$ cat src/rtl/mem_access_ctrl.sv
// Splits 16-bit load/store requests into sequential byte accesses on a byte-wide memory port.
// Latency accept->resp_valid: store byte 2, store word 3, load byte 3, load word 4 cycles.
// Backpressure: req_ready is low from accept until the response cycle ends; one request in flight.
// Optional feature: define ALIGN_CHECK_EN to reject odd-address word accesses with resp_err.
module mem_access_ctrl #(
    parameter int ADDR_W     = 16,
    parameter bit BIG_ENDIAN = 1'b1
) (
    input  logic              clk,
    input  logic              reset,
    input  logic              req_valid,
    output logic              req_ready,
    input  logic              req_write,
    input  logic              req_byte,
    input  logic [ADDR_W-1:0] req_addr,
    input  logic [15:0]       req_wdata,
    output logic              resp_valid,
    output logic [15:0]       resp_rdata,
    output logic              resp_err,
    output logic              mem_read,
    output logic              mem_write,
    output logic [ADDR_W-1:0] mem_addr,
    output logic [7:0]        mem_wdata,
    input  logic [7:0]        mem_rdata
);

    typedef enum logic [2:0] {IDLE, ACC0, ACC1, CAP, RESP} state_t;

    state_t            state;
    logic              wr_q;
    logic              byte_q;
    logic [ADDR_W-1:0] a1_q;
    logic [7:0]        wb1_q;
    logic [7:0]        rb0_q;

    // Byte order: byte 0 goes to A, byte 1 to A+1; a byte store always uses wdata[7:0]
    logic [7:0]        wb0;
    logic [7:0]        wb1;
    logic [ADDR_W-1:0] a1;
    logic [15:0]       word_rdata;
    logic              misaligned;

    assign wb0 = (req_byte || !BIG_ENDIAN) ? req_wdata[7:0] : req_wdata[15:8];
    assign wb1 = BIG_ENDIAN ? req_wdata[7:0] : req_wdata[15:8];
    assign a1  = req_addr + ADDR_W'(1);

    // In CAP, mem_rdata carries byte 1 and rb0_q holds byte 0
    assign word_rdata = BIG_ENDIAN ? {rb0_q, mem_rdata} : {mem_rdata, rb0_q};

`ifdef ALIGN_CHECK_EN
    assign misaligned = !req_byte && req_addr[0];

    // Error flag rides along with the single response pulse of a rejected word access
    always_ff @(posedge clk) begin
        if (reset) begin
            resp_err <= 1'b0;
        end else if (state == IDLE && req_valid && misaligned) begin
            resp_err <= 1'b1;
        end else if (state == RESP) begin
            resp_err <= 1'b0;
        end
    end
`else
    assign misaligned = 1'b0;
    assign resp_err   = 1'b0;
`endif

    // Sequencer: outputs are registered, so each transition loads the strobes of the state being entered
    always_ff @(posedge clk) begin
        if (reset) begin
            state      <= IDLE;
            req_ready  <= 1'b1;
            resp_valid <= 1'b0;
            resp_rdata <= 16'h0000;
            mem_read   <= 1'b0;
            mem_write  <= 1'b0;
            mem_addr   <= '0;
            mem_wdata  <= 8'h00;
            wr_q       <= 1'b0;
            byte_q     <= 1'b0;
            a1_q       <= '0;
            wb1_q      <= 8'h00;
            rb0_q      <= 8'h00;
        end else begin
            case (state)
                IDLE: begin
                    if (req_valid) begin
                        req_ready <= 1'b0;
                        wr_q      <= req_write;
                        byte_q    <= req_byte;
                        a1_q      <= a1;
                        wb1_q     <= wb1;
                        if (misaligned) begin
                            // Rejected access: no memory traffic, straight to the response
                            resp_valid <= 1'b1;
                            state      <= RESP;
                        end else begin
                            mem_addr  <= req_addr;
                            mem_read  <= !req_write;
                            mem_write <= req_write;
                            if (req_write) begin
                                mem_wdata <= wb0;
                            end
                            state <= ACC0;
                        end
                    end
                end
                ACC0: begin
                    if (!byte_q) begin
                        mem_addr  <= a1_q;
                        mem_read  <= !wr_q;
                        mem_write <= wr_q;
                        if (wr_q) begin
                            mem_wdata <= wb1_q;
                        end
                        state <= ACC1;
                    end else begin
                        mem_read  <= 1'b0;
                        mem_write <= 1'b0;
                        if (wr_q) begin
                            resp_valid <= 1'b1;
                            state      <= RESP;
                        end else begin
                            state <= CAP;
                        end
                    end
                end
                ACC1: begin
                    mem_read  <= 1'b0;
                    mem_write <= 1'b0;
                    if (wr_q) begin
                        resp_valid <= 1'b1;
                        state      <= RESP;
                    end else begin
                        // Byte 0 read data returns during the byte 1 strobe
                        rb0_q <= mem_rdata;
                        state <= CAP;
                    end
                end
                CAP: begin
                    resp_rdata <= byte_q ? {8'h00, mem_rdata} : word_rdata;
                    resp_valid <= 1'b1;
                    state      <= RESP;
                end
                RESP: begin
                    resp_valid <= 1'b0;
                    req_ready  <= 1'b1;
                    state      <= IDLE;
                end
                default: begin
                    mem_read   <= 1'b0;
                    mem_write  <= 1'b0;
                    resp_valid <= 1'b0;
                    req_ready  <= 1'b1;
                    state      <= IDLE;
                end
            endcase
        end
    end

endmodule

$ cat config.mk
export PLATFORM = asap7
export DESIGN_NAME = mem_access_ctrl
export DESIGN_NICKNAME = d
export VERILOG_FILES = /design/src/rtl/mem_access_ctrl.sv
export SDC_FILE = /design/constraint.sdc
export NUM_CORES = 1
export LEC_CHECK = 0
export BUFFER_PORTS_ARGS = -buffer_cell BUFx2_ASAP7_75t_R
export CORE_MARGIN = 1.5
export CORE_UTILIZATION = 60
export CORNER = BC
export DETAILED_ROUTE_END_ITERATION = 7
export GPL_TIMING_DRIVEN = 0
export PLACE_DENSITY = 0.95
export SLEW_MARGIN = 20
export SYNTH_ARGS = -nofsm -noshare
export SYNTH_HDL_FRONTEND = slang
export SYNTH_SLANG_ARGS = --single-unit
$ cat constraint.sdc
# times in ps, capacitances in fF
create_clock -name clk -period 260 [get_ports clk]
set_input_delay 26 -clock clk [delete_from_list [all_inputs] [get_ports clk]]
set_output_delay 26 -clock clk [all_outputs]
set_load 2 [all_outputs]
Word level (Yosys, flattened, before mapping)
Index checks and enable logic that the tools add are counted.

Output and inout port bits: 45. Logic and storage cells: 65. Register bits after elaboration: 81.

Muxes and demuxes: 25. $add $sub $neg: 1. Eq/ne operators: 9. Bitwise gates (word level): 4. Reduce and logical (&&, ||, !) cells: 13.

Operators by type and width (number): 16-bit two-way mux (3); 8-bit two-way mux (5); 16-bit case mux with 2 select lines (1); 16-bit by 1-bit adder with 16-bit output (second input constant) (1); 8-bit case mux with 2 select lines (1); 3-bit case mux with 4 select lines (1); 2-bit != test (second input constant) (5); 2-bit AND reduction (5); 3-bit two-way mux (3); 1-bit two-way mux (7); 3-bit by 2-bit == test with 1-bit output (second input constant) (2); 1-bit case mux with 3 select lines (2); 5-bit AND reduction (1); 1-bit NOT (4); 1-bit case mux with 4 select lines (1); 3-bit by 1-bit == test with 1-bit output (second input constant) (1); 3-bit == test (second input constant) (1); 3-bit zero test (1); 3-bit AND reduction (1); 3-bit OR reduction (1); 1-bit zero test (2); 1-bit case mux with 2 select lines (1); 2-bit nonzero test (1); 2-bit OR reduction (1).

Logic depth before layout (Yosys ltp)
Gate-level depths: netlist (run 1).

Word-level depth: 4. Gate-level depth with buffers: 7. Depth with buffers taken out: 5.

Worst setup path before layout (run 1)
No wires, ideal clock.

Path type: reg-to-reg. Start: reg wr_q. End: reg rb0_q[5]. Library setup time: 15.2 ps. Path slack: 82.8 ps. Cell stages (with the launch flop): 7. Arrival: 162.0 ps. Clock period less this slack: 177.2 ps. Cells stage by stage: DFFHQNx1 > INVx1 > OR4x1 > BUFx3 > BUFx2 > NAND2x1 > OA211x2.

Longest elaborated chain between the ends: 2.

RTL lines: from (decl) (line 30) `logic wr_q;`; from (signal assigned) (line 89) `wr_q <= req_write;`; 1-bit NOT (no source line); 2-bit AND reduction (no source line); to (signal assigned) (line 136) `rb0_q <= mem_rdata;`; to (decl) (line 34) `logic [7:0] rb0_q;`.

No other way between the ends. A chain may end at the register's enable or synchronous reset.

Worst setup path in the final report (run 1)
Start: reg state[1]. End: reg a1_q[13].

Longest elaborated chain between the ends: 2.

RTL lines: from (decl) (line 29) `state_t state;`; from (signal assigned) (line 71) `state <= IDLE;`; from (signal assigned) (line 96) `state <= RESP;`; from (signal assigned) (line 104) `state <= ACC0;`; 3-bit zero test (line 85) `case (state)`; 2-bit AND reduction (no source line); to (signal assigned) (line 81) `a1_q <= '0;`; to (signal assigned) (line 91) `a1_q <= a1;`; to (decl) (line 32) `logic [ADDR_W-1:0] a1_q;`.

No other way between the ends.

==> results of run 1 <==
## repair_timing
item,4_1_cts,5_1_grt
endpoints found under the setup margin,0,0
hold buffers,20,3
gates resized for setup,0,0
endpoints found under the hold margin,20,3
## flip-flops by register name, indices dropped and copies added (netlist names), 3 cells and up
name,cells
a1_q,16
mem_addr,16
mem_wdata,8
rb0_q,8
resp_rdata,16
state,3
wb1_q,8
## path summary, 6_finish.rpt
check	from	endpoint	slack, ps	depth (start not counted)
hold reg to reg	mem_addr[6]$_SDFFE_PP0P_	mem_addr[6]$_SDFFE_PP0P_	41	1
setup / recovery	state[1]$_SDFFE_PP0P_	a1_q[13]$_SDFFE_PP0P_	65	6
setup reg to reg	state[1]$_SDFFE_PP0P_	a1_q[13]$_SDFFE_PP0P_	65	6
hold / removal	req_addr[7]	a1_q[7]$_SDFFE_PP0P_	3	3
## through the flow
stage | cell area (sq um) | total power [uW] | utilization (%) | hold slack [ps] | worst slack, ps
after floorplan | 58.5 | 969 | - | 30.0 | 82.8
after global placement | 66.9 | 1070 | 70.1 | 39.7 | 69.3
after detailed placement | 66.9 | 1070 | 70.1 | 39.6 | 67.7
after CTS | 70.3 | 1400 | 73.6 | 0.176 | 67.8
after global routing | 70.5 | 1440 | 73.8 | 1.00 | 61.7
final | 70.5 | 1410 | 73.8 | 2.70 | 65.4
## worst max-delay path, cell delays in order, from the launching register on
cell	delay [ps]
DFFHQNx1	59
AND3x1	35
NAND2x1	12
BUFx3	24
BUFx3	23
AO21x1	19
AOI21x1	9
## routing by layer
metal	up-vias	part of all wire (%)	GRT usage, %
M1	1738	-	-
M2	2324	36	20.7
M3	331	47	18.1
M4	67	12	3.49
M5	0	4.6	2.94
M6	0	0	0
M7	-	0	0
## logic make-up (layout without fill, tap and decap cells)
kind of cell    count (synthesis)  after routing  share of synthesized area [%]
flops                          81             81                           40.4
simple gates                  116            116                           18.2
other cells                     1              1                         0.0748
xor+xnor                       12             12                           3.34
compound gates                137            137                           28.8
buf+inv                        96            222                           9.27
## placed cells by master (no fill, tap or decap), drive strengths merged, types with 10 or more instances in the layout
master    n
BUF     155
OR2      11
AND3     11
DFFHQN   81
NAND2    55
NOR2     10
OA211    64
AO21     17
XNOR2    10
OA21     13
AOI211   26
AND2     13
OR3      10
INV      67
AOI21    15
## where the power goes
part | switching (uW) | internal, uW
clock | 179 | 161
combinational | 231 | 213
sequential | 44.5 | 576
total | 455 | 951
## layout make-up
class	instances	area, sq um	share of cell area [%]
clock buffer	12	1.56	2.21
tap	72	2.10	2.98
tie	1	0.0437	0.0620
inverter	63	2.76	3.91
timing repair buffer	110	8.02	11.4
clock inverter	4	0.350	0.496
buffer	33	2.67	3.78
sequential	81	23.6	33.5
multi-input combinational	265	29.4	41.7
==> impl_metrics.tcl, run 1 <==
set metrics [dict create \
    worstPathRequired_ps 298 \
    synth_ff_type "DFFHQNx1" \
    grt_usage_pct 9.27 \
    status "completed" \
    fill_cells 432 \
    worstMarginPinSlew_ps 57.4 \
    grt_pass1_wl_mm 2.00 \
    drtIter0Drc 134 \
    min_period_ps 195 \
    wl_per_cell_um 1.97 \
    wl_m2_um 451 \
    crit_path_end_kind "register" \
    period_share_pct 74.8 \
    die_y_um 12.9 \
    crit_type "reg -> reg" \
    synth_top_area_cell "DFFHQNx1" \
    synth_cells 443 \
    die_area_sq_um 166 \
    syn_avg_cell_area_sq_um 0.132 \
    drtPass1Iterations 4 \
    clk_pin_slew_worst_paths_ps 32 \
    ys_warn_count 1 \
    grt_start_max_net_pins 15 \
    n_antenna_cell 0 \
    vias 4460 \
    grt_overflow_total 0 \
    insertion_delay_ps 50 \
    synth_nets 488 \
    rows 36 \
    yosysTopAreaCellShare_pct 40.4 \
    seq_area_frac_synth_pct 40.4 \
    route.m4.wl_um 155 \
    num_io_pins 90 \
    holdCritPathClass "in -> reg" \
    hold_viol_final 0 \
    final_nets 609 \
    p_leak_uw 0.0423 \
    wl_mm 1.26 \
    dr_wl_m3_um 597 \
    initial_utilization_pct 61.2 \
    setup_tns_ps 0 \
    ys_ff_latch 81 \
    ys_top_cells_by_count "DFFHQNx1, OA211x2, INVx1" \
    dp_hpwl_um 939 \
    drc_errors 0 \
    synth_cell_types 28 \
    ant_nets 0 \
    dp_cells 602 \
    slew_violations 0 \
    io_buffers 87 \
    setup_viol 0 \
    clockBufferDepth 2 \
    core_area_sq_um 95.5 \
    async_reset_ff_share_pct 0 \
    arrival_ps 233 \
    cts_buffers 9 \
    cts_tree "built" \
    synthesis.area_sq_um 58.5 \
    cts_sinks 81 \
    cts_root_buf "BUFx2" \
    routed_via_density 6.96 \
    critPathMaxFanout 10 \
    drive_gt1_share_pct 48.3 \
    first_global_vias 4138 \
    die_w_um 12.9 \
    powerDensity_nw_per_um2 19900 \
    cts_setup_buffers 0 \
    drv_cap 0 \
    relSlewSlack_pct 82.1 \
    skew_ps 4.94 \
    rsz0062_at_grt "no" \
    yosysMostFrequentCell "DFFHQNx1" \
    cts_max_level 3 \
    syn2layout_area_growth_pct 20.6 \
    final-instance-count-excl-fill 641 \
    vdd_drop_max_mv 5.97 \
    gp_congestion 0.574 \
    ys_top_cells_by_area "DFFHQNx1, OA211x2, NAND2x1" \
    max_freq_mhz 5140 \
    start_kind "register" \
]
Note: power is estimated with default switching activity, not from simulation.
==> run 2: changes to the inputs <==
--- a/config.mk
+++ b/config.mk
@@ -7,11 +7,11 @@
 export LEC_CHECK = 0
 export BUFFER_PORTS_ARGS = -buffer_cell BUFx2_ASAP7_75t_R
 export CORE_MARGIN = 1.5
-export CORE_UTILIZATION = 60
+export CORE_UTILIZATION = 56
 export CORNER = BC
 export DETAILED_ROUTE_END_ITERATION = 7
 export GPL_TIMING_DRIVEN = 0
-export PLACE_DENSITY = 0.95
+export PLACE_DENSITY = 0.9
 export SLEW_MARGIN = 20
 export SYNTH_ARGS = -nofsm -noshare
 export SYNTH_HDL_FRONTEND = slang
==> constraint.sdc (replaced) <==
# times in ps, capacitances in fF
create_clock -name clk -period 190 [get_ports clk]
set_input_delay 19 -clock clk [delete_from_list [all_inputs] [get_ports clk]]
set_output_delay 19 -clock clk [all_outputs]
set_load 2 [all_outputs]
==> run 2 against run 1 <==
- critical path depth unchanged
- power increased by 39%
- wire length is 1.3% higher
- largest power group unchanged
- die area up 5.5%
- worst hold slack improved by 0.55 ps
- first-iteration DRC count fell by 36%
==> impl_metrics.tcl, run 2 (same netlist as run 1, synthesis figures left out) <==
set metrics [dict create \
    status "completed" \
    critPathMaxFanout 10 \
    reg2reg_depth 6 \
    clk_pin_slew_worst_paths_ps 31 \
    hold_viol_final 0 \
    cts_sinks 81 \
    crit_end "mem_addr[4]$_SDFFE_PP0P_" \
    clockBufferDepth 2 \
    ant_nets 0 \
    rsz0062_at_grt "yes" \
    cts_root_buf "BUFx2" \
    insertion_delay_ps 49 \
    path_cells "NAND2x2 > OR2x2 > BUFx2 > NAND2x1 > OA211x2 > AOI211x1" \
    mostFrequentLayoutCells "BUFx2, DFFHQNx1, OA211x2" \
    skew_ps 4.54 \
    crit_cells 6 \
    wl_m2_um 462 \
    core_area_sq_um 102 \
    post-place-ws_ps 2.62 \
    arrival_ps 224 \
    final.setup.worst_slack_ps 2.45 \
    holdCritPathClass "in -> reg" \
    drtIter0Drc 86 \
    p_leak_uw 0.0443 \
    powerDensity_nw_per_um2 26800 \
    crit_start "state[1]$_SDFFE_PP0P_" \
    routed_via_density 6.78 \
    relSlewSlack_pct 81.9 \
    grt_usage_pct 8.64 \
    io_buffers 87 \
    r2r_start "state[1]$_SDFFE_PP0P_" \
    initial_utilization_pct 57.4 \
    syn2layout_area_growth_pct 25.1 \
    slowest_delay_ps 57 \
    regToRegSetupSlack_ps 2 \
    cts_max_level 3 \
    cts_buffers 9 \
    top_regs "a1_q: 16 flops, mem_addr: 16 flops, resp_rdata: 16 flops" \
    wl_mm 1.28 \
    vdd_drop_max_mv 11.6 \
    hold_depth 3 \
    setup_viol 0 \
    grt_start_max_net_pins 15 \
    route.m4.wl_um 135 \
    period_share_pct 98.7 \
    max_freq_mhz 5330 \
    vias 4540 \
    critPathSlowestCell "DFFHQNx2" \
    wl_per_cell_um 1.91 \
    rows 37 \
    num_io_pins 90 \
    die_y_um 13.2 \
    min_period_ps 188 \
    path_delay_family "flip-flops" \
    hold_ws_ps 3.25 \
    drtPass1Iterations 3 \
    final_nets 636 \
    reg2reg_to "mem_addr[4]$_SDFFE_PP0P_" \
    slew_violations 0 \
    worstMarginPinSlew_ps 58.0 \
    grt_pass1_wl_mm 2.00 \
    crit_type "reg -> reg" \
    drv_cap 0 \
    cts_tree "built" \
    grt_overflow_total 0 \
    cp_num_buf_inv 1 \
    first_global_vias 4185 \
    fill_cells 475 \
    crit_path_end_kind "register" \
    final_common_cell "BUFx2" \
    drc_errors 0 \
    dp_hpwl_um 917 \
    worstPathRequired_ps 226 \
    die_w_um 13.2 \
    dr_wl_m3_um 633 \
    drive_gt1_share_pct 51.3 \
    gp_congestion 0.555 \
    start_kind "register" \
    die_area_sq_um 175 \
    n_antenna_cell 0 \
]
==> run 2: cell count changes in the layout (fill, tap and decap cells not counted), moves of 2 or more <==
| cell | previous run | this run |
|---|---|---|
| DFFHQNx2 | 0 | 2 |
| BUFx6f | 2 | 5 |
| BUFx2 | 142 | 164 |
| DFFHQNx1 | 81 | 79 |
| BUFx4f | 0 | 3 |
==> run 2: cell type report <==
| type | count | area (sq um) | area share (%) |
|---|---|---|---|
| buffer | 32 | 2.84 | 3.89 |
| clock buffer | 13 | 1.68 | 2.29 |
| clock inverter | 3 | 0.496 | 0.677 |
| inverter | 63 | 2.77 | 3.79 |
| multi-input combinational | 265 | 29.4 | 40.2 |
| sequential | 81 | 23.6 | 32.3 |
| tap | 74 | 2.16 | 2.95 |
| tie | 1 | 0.0437 | 0.0598 |
| timing repair buffer | 138 | 10.1 | 13.8 |
==> run 2: timing repair <==
item	CTS	global route
endpoints found under the setup margin	9	33
hold buffers	31	15
endpoints found under the hold margin	28	16
cloned	0	1
setup buffers	0	4
pin swaps	1	2
gates resized for setup	3	9
==> run 2: worst min-delay path by stage <==
| stage | startpoint | endpoint |
|---|---|---|
| floorplan | req_addr[12] | a1_q[12]$_SDFFE_PP0P_ |
| CTS | req_valid | state[1]$_SDFFE_PP0P_ |
| detailed placement | a1_q[6]$_SDFFE_PP0P_ | a1_q[6]$_SDFFE_PP0P_ |
| global placement | a1_q[6]$_SDFFE_PP0P_ | a1_q[6]$_SDFFE_PP0P_ |
| global route | req_wdata[0] | wb1_q[0]$_SDFFE_PP0P_ |
| finish | mem_rdata[0] | rb0_q[0]$_SDFFE_PP0P_ |
==> run 2: layer usage <==
| metal | GRT usage (%) | share of wire (%) | up-vias |
|---|---|---|---|
| M1 | - | - | 1792 |
| M3 | 17.4 | 49 | 311 |
| M6 | 0 | 0 | 0 |
| M7 | 0 | 0 | - |
| M2 | 18.8 | 36 | 2379 |
| M4 | 3.05 | 11 | 58 |
| M5 | 2.90 | 3.9 | 0 |
==> run 2: through the flow <==
step / setup TNS, ps / utilization, % / std cells / total power, uW / cell area (sq um)
2_1_floorplan: 0 / - / 443 / 1330 / 58.5
3_3_place_gp: 0 / 65.7 / 604 / 1460 / 67.0
3_5_place_dp: 0 / 65.7 / 604 / 1470 / 67.0
4_1_cts: -0.757 / 70.1 / 651 / 1930 / 71.5
5_1_grt: -6.81 / 71.8 / 670 / 2020 / 73.2
6_report: 0 / 71.8 / 670 / 1960 / 73.2
==> run 2: worst register-to-register path: stages, from the launching register on <==
cell and delay [ps]:
DFFHQNx2 57, NAND2x2 19, OR2x2 21, BUFx2 30, NAND2x1 12, OA211x2 27
AOI211x1 11
==> run 2: power breakdown <==
part | total, uW | switching (uW) | internal (uW)
clock | 472 | 241 | 231
sequential | 849 | 59.2 | 789
combinational | 637 | 323 | 314
==> run 3: changes to the inputs <==
--- a/config.mk
+++ b/config.mk
@@ -6,12 +6,14 @@
 export NUM_CORES = 1
 export LEC_CHECK = 0
 export BUFFER_PORTS_ARGS = -buffer_cell BUFx2_ASAP7_75t_R
+export CORE_ASPECT_RATIO = 0.6
 export CORE_MARGIN = 1.5
-export CORE_UTILIZATION = 56
+export CORE_UTILIZATION = 30
 export CORNER = BC
 export DETAILED_ROUTE_END_ITERATION = 7
 export GPL_TIMING_DRIVEN = 0
-export PLACE_DENSITY = 0.9
+export PLACE_DENSITY = 0.58
+export SETUP_SLACK_MARGIN = 5.0
 export SLEW_MARGIN = 20
 export SYNTH_ARGS = -nofsm -noshare
 export SYNTH_HDL_FRONTEND = slang
==> run 3 against run 2 <==
- clock skew decreased by 1.4 ps
- wire length increased by 18%
- combinational power increased by 4.7%
- utilization decreased by 32 points
- worst hold slack got worse by 1.0 ps
- critical path depth increased by 1
- count of clock-buffer cells in the layout increased by 1
- global-route usage decreased by 2.3 points
- first-iteration DRC count decreased by 9.3%
- power increased by 7.2%
- non-clock buffer count increased by 3
- critical endpoint is now mem_addr[14]$_SDFFE_PP0P_
- largest power group unchanged
- highest routed layer unchanged
==> impl_metrics.tcl, run 3 (same netlist as run 1, synthesis figures left out) <==
set metrics [dict create \
    status "completed" \
    die_y_um 13.8 \
    ant_nets 0 \
    p_leak_uw 0.0459 \
    mostFrequentLayoutCells "BUFx2, DFFHQNx1, OA211x2" \
    critPathMaxFanout 10 \
    cts_root_buf "BUFx4" \
    start_kind "register" \
    core_area_sq_um 189 \
    final_nets 639 \
    grt_overflow_total 0 \
    vdd_drop_max_mv 5.61 \
    grt_pass1_wl_mm 2.33 \
    route.m4.wl_um 137 \
    critPathSlowestCell "DFFHQNx1" \
    vias 4612 \
    gp_congestion 0.530 \
    hold_viol_final 0 \
    post-place-ws_ps -2.61 \
    slew_violations 0 \
    grt_usage_pct 6.36 \
    wl_m2_um 678 \
    cp_num_buf_inv 2 \
    clockBufferDepth 2 \
    top_regs "a1_q: 16 flops, mem_addr: 16 flops, resp_rdata: 16 flops" \
    die_area_sq_um 290 \
    powerDensity_nw_per_um2 28200 \
    n_antenna_cell 0 \
    relSlewSlack_pct 83.6 \
    holdCritPathClass "in -> reg" \
    drv_cap 0 \
    dp_hpwl_mm 1.13 \
    path_cells "BUFx6f > AND2x2 > AO21x2 > AND2x4 > BUFx4f > OA211x2 > AOI211x1" \
    worstMarginPinSlew_ps 52.4 \
    dr_wl_m3_um 626 \
    crit_type "reg -> reg" \
    routed_via_density 6.81 \
    min_period_ps 182 \
    wl_per_cell_um 2.23 \
    cts_sinks 81 \
    die_w_um 21.0 \
    period_share_pct 95.8 \
    io_buffers 87 \
    crit_path_end_kind "register" \
    cts_buffers 9 \
    num_io_pins 90 \
    setup_viol 0 \
    final.setup.worst_slack_ps 8.00 \
    syn2layout_area_growth_pct 27.3 \
    path_delay_family "compound AO/OA/AOI/OAI gates" \
    max_freq_mhz 5490 \
    wl_mm 1.51 \
    cts_tree "built" \
    arrival_ps 219 \
    final_core_util_pct 39.3 \
    initial_utilization_pct 30.9 \
    skew_ps 3.10 \
    grt_start_max_net_pins 15 \
    final_common_cell "BUFx2" \
    drive_gt1_share_pct 51.9 \
    drtPass1Iterations 4 \
    insertion_delay_ps 49 \
    first_global_vias 4389 \
    rows 39 \
    drtIter0Drc 78 \
    drc_errors 0 \
    slowest_delay_ps 39 \
    cts_max_level 3 \
    worstPathRequired_ps 227 \
    clk_pin_slew_worst_paths_ps 19 \
    hold_ws_ps 2.22 \
    rsz0062_at_grt "yes" \
]
-- run 3: area by class of cell --
cell class / instances / area (sq um)
inverters: 63 / 2.77
repair buffers: 141 / 10.5
plain buffers: 32 / 2.99
well taps: 78 / 2.27
multi-input cells: 265 / 29.5
clock buffers: 14 / 2.33
clock inverters: 2 / 0.423
tie cells: 1 / 0.0437
fillers: 940 / 115
flip-flops and latches: 81 / 23.6
-- run 3: metal layers --
metal  GRT usage (%)  up-vias  part of all wire, %
M1                 -     1798                    -
M2              15.8     2494                   45
M3              10.7      251                   41
M4              2.76       69                  9.1
M5              2.15        0                  4.4
M6                 0        0                    0
M7                 0        -                    0
-- run 3: repair_timing --
item | 4_1_cts | 5_1_grt
gates resized for setup | 9 | 11
setup buffers | 4 | 9
endpoints found under the setup margin | 36 | 33
endpoints found under the hold margin | 30 | 3
hold buffers | 38 | 3
pin swaps | 1 | 1
-- run 3: power breakdown --
part           internal (uW)  switching [uW]  total, uW
Clock                    339             247        586
Sequential               789            57.7        847
Combinational            332             335        667
-- run 3: path summary, 6_finish.rpt --
check                                                  to  slack [ps]  depth (start not counted)             startpoint
worst min-delay path                rb0_q[3]$_SDFFE_PP0P_           2                          3           mem_rdata[3]
worst max register to register  mem_addr[14]$_SDFFE_PP0P_           8                          7  state[0]$_SDFFE_PP0P_
worst min register to register       a1_q[8]$_SDFFE_PP0P_          40                          1   a1_q[8]$_SDFFE_PP0P_
worst max-delay path            mem_addr[14]$_SDFFE_PP0P_           8                          7  state[0]$_SDFFE_PP0P_
-- run 3: stage by stage --
step | cells | instance area (sq um) | total power, uW | TNS [ps]
floorplan | 443 | 58.5 | 1330 | 0
CTS | 666 | 73.2 | 2080 | 0
detailed placement | 608 | 67.1 | 1480 | -24.2
global placement | 608 | 67.1 | 1470 | -1.31
global route | 677 | 74.4 | 2170 | 0
finish | 677 | 74.4 | 2100 | 0
-- run 3: tightest hold or removal path, delay by kind of cell --
family | cells | cell delay (ps)
buffers and inverters | 2 | 24
AO/OA/AOI/OAI | 1 | 21
